$ cat src/rtl/tns_pkg.sv
// rtl/tns_pkg.sv - shared constants, forbidden patterns and state type for the TNS frame decoder
package tns_pkg;

    // Default codeword bit weights and group width
    localparam int TNS_W_A    = 4;
    localparam int TNS_W_B    = 2;
    localparam int TNS_W_C    = 1;
    localparam int TNS_BLEN   = 3;
    localparam int TNS_NGROUP = 4;

    // Codewords that violate the 3C crosstalk rule
    localparam logic [2:0] TNS_FORBID_A = 3'b010;
    localparam logic [2:0] TNS_FORBID_B = 3'b101;

    typedef enum logic {
        COLLECT = 1'b0,
        HOLD    = 1'b1
    } tns_state_e;

    function automatic logic tns_is_forbidden(input logic [2:0] code);
        return (code == TNS_FORBID_A) || (code == TNS_FORBID_B);
    endfunction

endpackage

$ cat src/rtl/tns_frame_dec_if.sv
// rtl/tns_frame_dec_if.sv - codeword input and frame output handshake bundle
interface tns_frame_dec_if
    import tns_pkg::*;
#(
    parameter int BLEN   = TNS_BLEN,
    parameter int NGROUP = TNS_NGROUP
);
    logic                     in_valid;
    logic                     in_ready;
    logic [2:0]               in_code;
    logic                     flush;
    logic                     out_valid;
    logic                     out_ready;
    logic [NGROUP*BLEN-1:0]   out_data;
    logic                     out_err;

    // Source/sink side
    modport master (
        output in_valid, in_code, flush, out_ready,
        input  in_ready, out_valid, out_data, out_err
    );

    // Decoder side
    modport slave (
        input  in_valid, in_code, flush, out_ready,
        output in_ready, out_valid, out_data, out_err
    );
endinterface

$ cat src/rtl/tns_group_dec.sv
// rtl/tns_group_dec.sv - combinational weighted-sum decoder for one 3-bit TNS codeword
module tns_group_dec
    import tns_pkg::*;
#(
    parameter int W_A  = TNS_W_A,
    parameter int W_B  = TNS_W_B,
    parameter int W_C  = TNS_W_C,
    parameter int BLEN = TNS_BLEN
) (
    input  logic [2:0]      i_code,
    output logic [BLEN-1:0] o_value
);

    // Sum of the weights of the set bits, kept modulo 2**BLEN
    always_comb begin
        o_value = (i_code[2] ? BLEN'(W_A) : '0)
                + (i_code[1] ? BLEN'(W_B) : '0)
                + (i_code[0] ? BLEN'(W_C) : '0);
    end

endmodule

$ cat src/rtl/tns_frame_dec.sv
// rtl/tns_frame_dec.sv - TNS frame sequencer, one shared group decoder; optional check under TNS_DEC_CHECK_EN
module tns_frame_dec
    import tns_pkg::*;
#(
    parameter int W_A    = TNS_W_A,
    parameter int W_B    = TNS_W_B,
    parameter int W_C    = TNS_W_C,
    parameter int BLEN   = TNS_BLEN,
    parameter int NGROUP = TNS_NGROUP
) (
    input  logic           clk,
    input  logic           rst,
    tns_frame_dec_if.slave bus
);

    localparam int CW = $clog2(NGROUP);

    tns_state_e             r_state;
    tns_state_e             w_state_nxt;
    logic [CW-1:0]          r_cnt;
    logic [NGROUP*BLEN-1:0] r_data;
    logic [BLEN-1:0]        w_value;
    logic                   w_accept;
    logic                   w_last;
    logic                   w_drain;
    logic                   w_in_ready;
    logic                   w_out_valid;

    tns_group_dec #(
        .W_A  (W_A),
        .W_B  (W_B),
        .W_C  (W_C),
        .BLEN (BLEN)
    ) u_group_dec (
        .i_code  (bus.in_code),
        .o_value (w_value)
    );

    // flush beats a simultaneous codeword; nothing is taken while holding
    assign w_accept = bus.in_valid && (r_state == COLLECT) && !bus.flush;
    assign w_last   = (r_cnt == CW'(NGROUP - 1));
    assign w_drain  = (r_state == HOLD) && bus.out_ready;

    // State register
    always_ff @(posedge clk or posedge rst) begin
        if (rst) begin
            r_state <= COLLECT;
        end else begin
            r_state <= w_state_nxt;
        end
    end

    // Next state and handshake outputs, derived from the registered state only
    always_comb begin
        w_state_nxt = r_state;
        w_in_ready  = 1'b0;
        w_out_valid = 1'b0;
        case (r_state)
            COLLECT: begin
                w_in_ready = 1'b1;
                if (w_accept && w_last) begin
                    w_state_nxt = HOLD;
                end
            end
            HOLD: begin
                w_out_valid = 1'b1;
                if (w_drain) begin
                    w_state_nxt = COLLECT;
                end
            end
            default: begin
                w_state_nxt = COLLECT;
            end
        endcase
    end

    // Group counter and frame packing; first group lands in the MSB slice
    always_ff @(posedge clk or posedge rst) begin
        if (rst) begin
            r_cnt  <= '0;
            r_data <= '0;
        end else if (r_state == COLLECT) begin
            if (bus.flush) begin
                r_cnt <= '0;
            end else if (w_accept) begin
                for (int g = 0; g < NGROUP; g++) begin
                    if (r_cnt == CW'(g)) begin
                        r_data[(NGROUP-1-g)*BLEN +: BLEN] <= w_value;
                    end
                end
                r_cnt <= w_last ? '0 : r_cnt + 1'b1;
            end
        end
    end

    assign bus.in_ready  = w_in_ready;
    assign bus.out_valid = w_out_valid;
    assign bus.out_data  = r_data;

`ifdef TNS_DEC_CHECK_EN
    logic r_err;
    logic w_forbidden;

    assign w_forbidden = tns_is_forbidden(bus.in_code);

    // Sticky per-frame flag; cleared when the frame leaves or the partial frame is flushed
    always_ff @(posedge clk or posedge rst) begin
        if (rst) begin
            r_err <= 1'b0;
        end else if (w_drain) begin
            r_err <= 1'b0;
        end else if (r_state == COLLECT) begin
            if (bus.flush) begin
                r_err <= 1'b0;
            end else if (w_accept && w_forbidden) begin
                r_err <= 1'b1;
            end
        end
    end

    assign bus.out_err = r_err;
`else
    assign bus.out_err = 1'b0;
`endif

endmodule
$ cat src/flat_wrapper.sv
// flat-port wrapper written by rule: the top's interface ports become plain ports
module tns_frame_dec_flat import tns_pkg::*;
#(
    parameter int W_A    = TNS_W_A,
    parameter int W_B    = TNS_W_B,
    parameter int W_C    = TNS_W_C,
    parameter int BLEN   = TNS_BLEN,
    parameter int NGROUP = TNS_NGROUP
)
  (clk, rst, bus_in_valid, bus_in_code, bus_flush, bus_out_ready, bus_in_ready, bus_out_valid, bus_out_data, bus_out_err);
  tns_frame_dec_if #(.BLEN(BLEN), .NGROUP(NGROUP)) bus_i ();
  input  logic clk;
  input  logic rst;
  input wire logic [$bits(bus_i.in_valid)-1:0] bus_in_valid;
  input wire logic [$bits(bus_i.in_code)-1:0] bus_in_code;
  input wire logic [$bits(bus_i.flush)-1:0] bus_flush;
  input wire logic [$bits(bus_i.out_ready)-1:0] bus_out_ready;
  output wire logic [$bits(bus_i.in_ready)-1:0] bus_in_ready;
  output wire logic [$bits(bus_i.out_valid)-1:0] bus_out_valid;
  output wire logic [$bits(bus_i.out_data)-1:0] bus_out_data;
  output wire logic [$bits(bus_i.out_err)-1:0] bus_out_err;
  assign bus_i.in_valid = bus_in_valid;
  assign bus_i.in_code = bus_in_code;
  assign bus_i.flush = bus_flush;
  assign bus_i.out_ready = bus_out_ready;
  assign bus_in_ready = bus_i.in_ready;
  assign bus_out_valid = bus_i.out_valid;
  assign bus_out_data = bus_i.out_data;
  assign bus_out_err = bus_i.out_err;
  tns_frame_dec #(.W_A(W_A), .W_B(W_B), .W_C(W_C), .BLEN(BLEN), .NGROUP(NGROUP)) u_core (.clk(clk), .rst(rst), .bus(bus_i));
endmodule
$ cat config.mk
export PLATFORM = ihp-sg13g2
export DESIGN_NAME = tns_frame_dec_flat
export DESIGN_NICKNAME = d
export VERILOG_FILES = /design/src/rtl/tns_pkg.sv /design/src/rtl/tns_frame_dec_if.sv /design/src/rtl/tns_group_dec.sv /design/src/rtl/tns_frame_dec.sv /design/src/flat_wrapper.sv
export SDC_FILE = /design/constraint.sdc
export NUM_CORES = 1
export LEC_CHECK = 0
export BUFFER_PORTS_ARGS = -buffer_cell sg13g2_buf_2
export CAP_MARGIN = 20
export CORE_AREA = 22 22 85 88
export CTS_CLUSTER_SIZE = 6
export DETAILED_ROUTE_END_ITERATION = 16
export DIE_AREA = 0 0 107 110
export RECOVER_POWER = 50
export SLEW_MARGIN = 40
export SYNTH_ARGS = -nofsm -noshare
export SYNTH_HDL_FRONTEND = slang
export SYNTH_SLANG_ARGS = --single-unit
$ cat constraint.sdc
create_clock -name clk -period 0.9 [get_ports clk]
set_clock_uncertainty 0.1 [all_clocks]
set_input_delay 0.045 -clock clk [delete_from_list [all_inputs] [get_ports clk]]
set_output_delay 0.045 -clock clk [all_outputs]
set_load 0.005 [all_outputs]
==> results of run 1 <==
## registers in the layout (all words and copies together), names as in the netlist
| signal | cells |
|---|---|
| u_core.r_state | 1 |
| u_core.r_cnt | 2 |
| u_core.bus.out_data | 12 |
## layer usage
layer	global-route usage, %	routed length (microns)
Metal2	7.27	1190
Metal4	0	0
Metal5	0	0
Metal3	4.65	1090
## layout by cell type (no fill, tap or decap)
| cell | count |
|---|---|
| inv_1 | 4 |
| nor3_2 | 2 |
| tielo | 1 |
| nor2_2 | 1 |
| dlygate4sd3_1 | 3 |
| nand4_1 | 2 |
| buf_1 | 10 |
| dfrbpq_2 | 2 |
| nor2_1 | 1 |
| mux2_1 | 12 |
| o21ai_1 | 4 |
| nand2_1 | 1 |
| a21oi_1 | 1 |
| nand2b_1 | 2 |
| buf_2 | 28 |
| dfrbpq_1 | 13 |
| or2_2 | 1 |
## final timing paths
kind	startpoint	to	slack [ns]	cells past startpoint
max	u_core.r_state$_DFF_PP0_	u_core.bus.out_data[8]$_DFFE_PP0P_	-0.02	3
max reg2reg	u_core.r_state$_DFF_PP0_	u_core.bus.out_data[8]$_DFFE_PP0P_	-0.02	3
min	bus_in_code[2]	u_core.bus.out_data[11]$_DFFE_PP0P_	-0.03	2
max in group asynchronous	rst	u_core.bus.out_data[8]$_DFFE_PP0P_	0.28	3
min in group asynchronous	rst	u_core.r_cnt[1]$_DFFE_PP0P_	0.13	2
min reg2reg	u_core.bus.out_data[6]$_DFFE_PP0P_	u_core.bus.out_data[6]$_DFFE_PP0P_	0.22	1
## metrics by stage
| stage | TNS (ns) | area [sq um] | std cells |
|---|---|---|---|
| after floorplan | 0 | 1140 | 47 |
| after global placement | -0.0887 | 1380 | 73 |
| after detailed placement | -0.0407 | 1380 | 73 |
| after CTS | -0.0477 | 1500 | 86 |
| after global routing | -0.220 | 1520 | 88 |
| final | -0.0456 | 1520 | 88 |
## cell type report
class | instances | area, sq um | area share [%]
clock buffer | 7 | 59.9 | 3.95
clock inverter | 1 | 5.44 | 0.359
inverter | 3 | 16.3 | 1.08
multi-input combinational | 27 | 372 | 24.6
sequential | 15 | 738 | 48.7
tie | 1 | 7.26 | 0.479
timing repair buffer | 34 | 316 | 20.8
## report_power, final
group	switching (mW)	internal [mW]
Combinational	0.0942	0.166
Sequential	0.0505	1.10
Clock	0.161	0.138
Total	0.306	1.41
## cell families (layout without fill, tap and decap cells)
logic type	count (synthesis)	after routing	share of synthesized area [%]
compound gates	5	5	3.99
simple gates	10	10	9.57
buf+inv	4	45	2.07
other cells	1	1	0.638
flops	15	15	64.6
mux	12	12	19.1
## timing repair
action | in CTS | in global routing
hold endpoints to repair | 14 | 4
gates resized for setup | 0 | 3
pin swaps | 0 | 0
setup buffers | 2 | 2
endpoints found under the setup margin | 3 | 12
==> out/metrics.csv, run 1 <==
metric,value,unit
setup_viol,3,
yosys.area.top_type,dfrbpq_1,
setup_slack,-0.0222,ns
ant_nets,0,
nets,95,
grt_pass1_wl,3410,microns
tapCellCount,0,
via_per_inst,5.19,
dpl_worst_slack,-0.0153,ns
holdBufCountCts,3,
routed_wl,2280,microns
port-buffer-count,21,
gp_congestion,0.473,
p_total,1.71,mW
synthTopCellsByCount,"dfrbpq_1, mux2_1, o21ai_1",
post-dp-hpwl,1790,microns
cts_root_buf,buf_2,
critical_path_arrival,0.89,ns
clock-sinks,15,
worstSetupPathType,reg -> reg,
diodes,0,
cts_tree,done,
maxSlewViolCount,0,
core_area,0.00404,sq mm
vias,457,
period_share,102,%
syn_to_final_growth,33.2,%
insertion_delay,0.18,ns
die_h,110,microns
drc,0,
hold_ws,-0.0259,ns
failed_checks,"hold timing, setup timing",
wl_per_cell,25.9,microns
cts_made_buffers,5,
syn_area_per_cell,24.2,sq um
grt_max_degree,9,
drive_gt1_share,38.6,%
fin_util,37.5,%
status,"finished, violations left",
n_fill_cell,256,
synth_ff_type,dfrbpq_1,
h-tree-depth,2,
first_global_vias,497,
critPathLaunchType,flop,
synth.distinct_cells,14,
ir_worst_vdd,2.35,mV
path_buf_inv,0,
antenna_found_initial,0,
synthCells,47,
fmax,1080,MHz
fanout_violations,0,
clk_pin_slew,0.06,ns
worst_pin_slew,0.220,ns
grt_use_total,2.91,%
rsz0062_at_grt,yes,
required,0.86,ns
cp_top_family,simple AND/OR/NAND/NOR gates,
powerDensity,1130,mW/mm^2
dieArea,0.0118,sq mm
yosysSeqAreaShare,64.6,%
crit_path_end_kind,flop,
drt_iter0_drc,28,
yosys.area.top_type_share,64.6,%
synth_area_leaders,"dfrbpq_1, mux2_1, o21ai_1",
slowest_stage,dfrbpq_2,
grt_overflow,0,
synth_area,0.00114,sq mm
start_util,28.2,%
row_count,17,
worstPathCellList,or2_2 > nor3_2 > mux2_1,
worstHoldPathType,in -> reg,
hold_viol,4,
synth_most_common_cell,dfrbpq_1,
cap_violations,0,
dr.pass1.iters,3,
max-clock-path-buffers,2,
min_period,0.922,ns
max_slew_margin,91.2,%
die_x,107,microns
pin_count,23,
p_leak,166,nW
crit_fanout,4,
max_stage_delay,0.20,ns
yosysWarnings,1,
synth_seq_cells,15,
synth.net_count,55,
(Power assumes the default switching activity.)
==> inputs of run 2 (changes only) <==
SETUP_SLACK_MARGIN = 0.05   (was unset)
==> out/metrics.csv, run 2 (synthesis results as in run 1) <==
metric,value,unit
wl_per_cell,26.1,microns
rsz0062_at_grt,yes,
seqCellArea,740,sq um
use_metal2,7.43,%
use_metal4,0,%
ir_worst_vdd,2.10,mV
clk_pin_slew,0.05,ns
slowest_stage,dfrbpq_2,
ant_nets,0,
first_global_vias,505,
required,0.86,ns
p_total,1.71,mW
via_per_inst,5.37,
grt_pass1_wl,3470,microns
failed_checks,"hold timing, setup timing",
worstPathCellList,or2_2 > nor3_2 > buf_2 > mux2_1,
setup_slack,-0.0288,ns
r2r_slack,-0.03,ns
h-tree-depth,2,
multi_input_area,372,sq um
combinationalPowerShare,15.1,%
grt_util_metal3,4.78,%
critical_path_arrival,0.89,ns
cts_tree,done,
worstSetupPathType,reg -> reg,
cts_made_buffers,5,
worstHoldPathType,in -> reg,
p_leak,164,nW
nets,100,
port-buffer-count,21,
layout_common_cells,"buf_2, buf_1, mux2_1, dfrbpq_1",
p_sw_share,17.6,%
drt_iter0_drc,22,
r2r-end,u_core.bus.out_data[7]$_DFFE_PP0P_,
diodes,0,
crit_fanout,3,
hold_ws,-0.0128,ns
maxSlewViolCount,0,
mostFrequentLayoutCell,buf_2,
crit_start,u_core.r_state$_DFF_PP0_,
core_area,0.00404,sq mm
dr.pass1.iters,4,
fmax,1080,MHz
pwr-share-seq,67.6,%
cp_num_cells,4,
start_util,28.2,%
clkPwrFrac,17.2,%
vias,499,
dieArea,0.0118,sq mm
routed_wl,2430,microns
grt.busiest_layer,Metal2,
hold_viol,4,
clock-sinks,15,
syn_to_final_growth,36.5,%
drc,0,
path_buf_inv,1,
grt_use_total,2.98,%
fanout_violations,0,
period_share,103,%
row_count,17,
powerDensity,1100,mW/mm^2
final_cell_area,0.00155,sq mm
setup_viol,3,
min_period,0.929,ns
worst_pin_slew,0.188,ns
die_h,110,microns
grt_max_degree,8,
r2r_cells,4,
reg2reg_from,u_core.r_state$_DFF_PP0_,
grt_overflow,0,
antenna_found_initial,0,
holdBufCountCts,3,
die_x,107,microns
drive_gt1_share,37.6,%
cap_violations,0,
pin_count,23,
cts_root_buf,buf_2,
gp_congestion,0.476,
max_slew_margin,92.5,%
status,"finished, violations left",
insertion_delay,0.18,ns
post-dp-hpwl,1870,microns
p_int,1.40,mW
power.switching,0.301,mW
largest_register_ffs,12,
n_fill_cell,259,
critPathLaunchType,flop,
crit_end,u_core.bus.out_data[7]$_DFFE_PP0P_,
tapCellCount,0,
cp_top_family,simple AND/OR/NAND/NOR gates,
max_stage_delay,0.20,ns
crit_path_end_kind,flop,
placed_cell_area,0.00138,sq mm
max-clock-path-buffers,2,
[run 2: changes by cell type in the layout (fill, tap and decap cells not counted)]
cell      delta
buf_1        +5
dfrbpq_1     -1
dfrbpq_2     +1
[run 2: per-stage QoR]
stage,setup WS [ns],utilization (%),TNS [ns],cells,hold WS (ns)
after CTS,-0.00671,38.5,-0.0124,93,-0.0174
after global routing,-0.0577,38.4,-0.277,93,-0.0228
after detailed placement,-0.0418,34.2,-0.107,75,0.0927
after floorplan,0.0239,-,0,47,0.0188
after global placement,-0.0318,34.2,-0.0912,75,0.0957
final,-0.0288,38.4,-0.0757,93,-0.0128
[run 2: how the worst min path moves through the flow]
stage                               from                                   to  slack [ns]  cells after the start
final                     bus_in_code[1]  u_core.bus.out_data[10]$_DFFE_PP0P_       -0.01                      2
after global routing      bus_in_code[1]  u_core.bus.out_data[10]$_DFFE_PP0P_       -0.02                      2
after CTS                 bus_in_code[1]  u_core.bus.out_data[10]$_DFFE_PP0P_       -0.02                      2
after detailed placement   bus_out_ready             u_core.r_state$_DFF_PP0_        0.09                      2
after global placement     bus_out_ready             u_core.r_state$_DFF_PP0_         0.1                      2
after floorplan            bus_out_ready             u_core.r_state$_DFF_PP0_        0.02                      1
[run 2: cell type report]
type / count / share of cell area, %
sequential: 15 / 47.7
clock buffer: 7 / 3.86
tie: 1 / 0.467
inverter: 3 / 1.05
timing repair buffer: 39 / 22.7
multi-input combinational: 27 / 23.9
clock inverter: 1 / 0.350
[run 2: worst reg2reg max path: stages, from the launching register on]
cell and delay, ns:
dfrbpq_2 0.20, or2_2 0.15, nor3_2 0.09, buf_2 0.11, mux2_1 0.16
[run 2: per-layer routing]
layer	wire (microns)	vias to the layer above
Metal1	-	263
Metal2	1270	232
Metal3	1150	4
Metal4	2	0
Metal5	0	-
[run 2: what timing repair did]
item / in CTS / in global routing
gates resized for setup: 4 / 2
setup buffers: 7 / 0
endpoints found under the hold margin: 13 / 4
setup endpoints to repair: 13 / 15
pin swaps: 1 / 1
[run 2: power groups by stage]
stage                     Combinational [mW]  Clock [mW]  Sequential (mW)
final                                  0.258       0.294             1.15
after global routing                   0.289       0.320             1.17
after CTS                              0.277       0.300             1.16
after detailed placement               0.261           0             1.17
after global placement                 0.259           0             1.16
after floorplan                        0.103           0             1.16
==> inputs of run 3 (changes only) <==
SETUP_SLACK_MARGIN = unset   (was 0.05)
clock period = 1.09 ns   (was 0.9 ns; I/O delays follow)
==> out/metrics.csv, run 3 (synthesis results as in run 1) <==
metric,value,unit
cap_violations,0,
dieArea,0.0118,sq mm
fmax,981,MHz
tapCellCount,0,
min_period,1.02,ns
worstSetupPathType,reg -> reg,
pin_count,23,
cts_root_buf,buf_2,
place_inst,69,
final_cell_area,0.00145,sq mm
hp-start,bus_in_valid,
multi_input_area,372,sq um
cts_made_buffers,5,
insertion_delay,0.18,ns
clk_pin_slew,0.06,ns
die_x,107,microns
period_share,93.5,%
status,"finished, final reports clean",
dr.pass1.iters,2,
largest_register_ffs,12,
fin_util,35.9,%
die_h,110,microns
crit_start,u_core.r_state$_DFF_PP0_,
required,1.06,ns
placed_cell_area,0.00134,sq mm
drc,0,
cts_tree,done,
crit_fanout,6,
fanout_violations,0,
seqCellArea,735,sq um
worstHoldPathType,in -> reg,
grt_pass1_wl,3560,microns
crit_path_end_kind,flop,
fin_cells,80,
max-clock-path-buffers,2,
hold_viol,0,
core_area,0.00404,sq mm
syn_to_final_growth,27.6,%
h-tree-depth,2,
post-dp-hpwl,1730,microns
start_util,28.2,%
critPathLaunchType,flop,
critical_path_arrival,0.99,ns
worst_pin_slew,0.232,ns
p_leak,170,nW
routed_wl,2260,microns
nets,89,
n_fill_cell,257,
final.setup.tns,0,ns
ant_nets,0,
powerDensity,943,mW/mm^2
vias,438,
reg2reg_from,u_core.r_state$_DFF_PP0_,
wl_per_cell,28.3,microns
grt_overflow,0,
gp_congestion,0.471,
hold_ws,0.00600,ns
port-buffer-count,21,
first_global_vias,495,
max_slew_margin,90.8,%
drt_iter0_drc,32,
setup_viol,0,
diodes,0,
via_per_inst,5.48,
drive_gt1_share,28.7,%
rsz0062_at_grt,no,
mostFrequentLayoutCell,buf_2,
grt_use_total,2.98,%
layout_common_cells,"buf_2, dfrbpq_1, mux2_1",
antenna_found_initial,0,
grt_max_degree,9,
ir_worst_vdd,3.39,mV
row_count,17,
clock-sinks,15,
maxSlewViolCount,0,
ctsResizeCount,0,
==> run 3: cell count changes in the layout (fill, tap and decap cells not counted), sizes merged <==
cell and change:
dlygate4sd3 +1, buf -14
==> run 3: final timing paths <==
path / endpoint / slack (ns) / cells past startpoint
min: u_core.r_cnt[0]$_DFFE_PP0P_ / 0.006 / 3
min in group asynchronous: u_core.bus.out_data[1]$_DFFE_PP0P_ / 0.15 / 2
max reg2reg: u_core.bus.out_data[7]$_DFFE_PP0P_ / 0.07 / 3
min reg2reg: u_core.bus.out_data[0]$_DFFE_PP0P_ / 0.22 / 1
max in group asynchronous: u_core.bus.out_data[4]$_DFFE_PP0P_ / 0.45 / 3
max: u_core.bus.out_data[7]$_DFFE_PP0P_ / 0.07 / 3
==> run 3: stage by stage <==
stage	setup WS [ns]	total power, mW
global placement	0.101	1.17
global route	0.0186	1.43
floorplan	0.166	1.04
CTS	0.0663	1.40
detailed placement	0.0905	1.17
finish	0.0707	1.37
==> run 3: final cells by class <==
cell class                 count  share of cell area (%)
multi-input combinational     27                    25.6
clock buffer                   5                    3.13
sequential                    15                    50.6
tie                            1                   0.500
inverter                       3                    1.13
timing repair buffer          28                    18.6
clock inverter                 1                   0.375
==> run 3: where the power goes <==
| group | total (mW) | internal, mW | switching (mW) |
|---|---|---|---|
| logic | 0.196 | 0.123 | 0.0738 |
| clock network | 0.221 | 0.0935 | 0.128 |
| registers | 0.951 | 0.909 | 0.0418 |
| total | 1.37 | 1.12 | 0.243 |
==> run 3: repair_timing <==
item | 4_1_cts | 5_1_grt
endpoints found under the hold margin | 10 | 0
setup buffers | 0 | 1
endpoints found under the setup margin | 0 | 3
hold buffers | 4 | 0
==> run 3: worst max-delay path, stage by stage, from the launching register on <==
cell and delay [ns]:
dfrbpq_1 0.23, or2_2 0.18, nor3_2 0.19, mux2_1 0.20
==> run 3: layer usage <==
metal	global-route usage (%)	vias to the layer above	routed length (microns)	part of all wire, %
Metal5	0	-	0	0
Metal4	0	0	1	0.044
Metal3	4.84	2	1050	46
Metal2	7.35	196	1210	54
Metal1	-	240	-	-
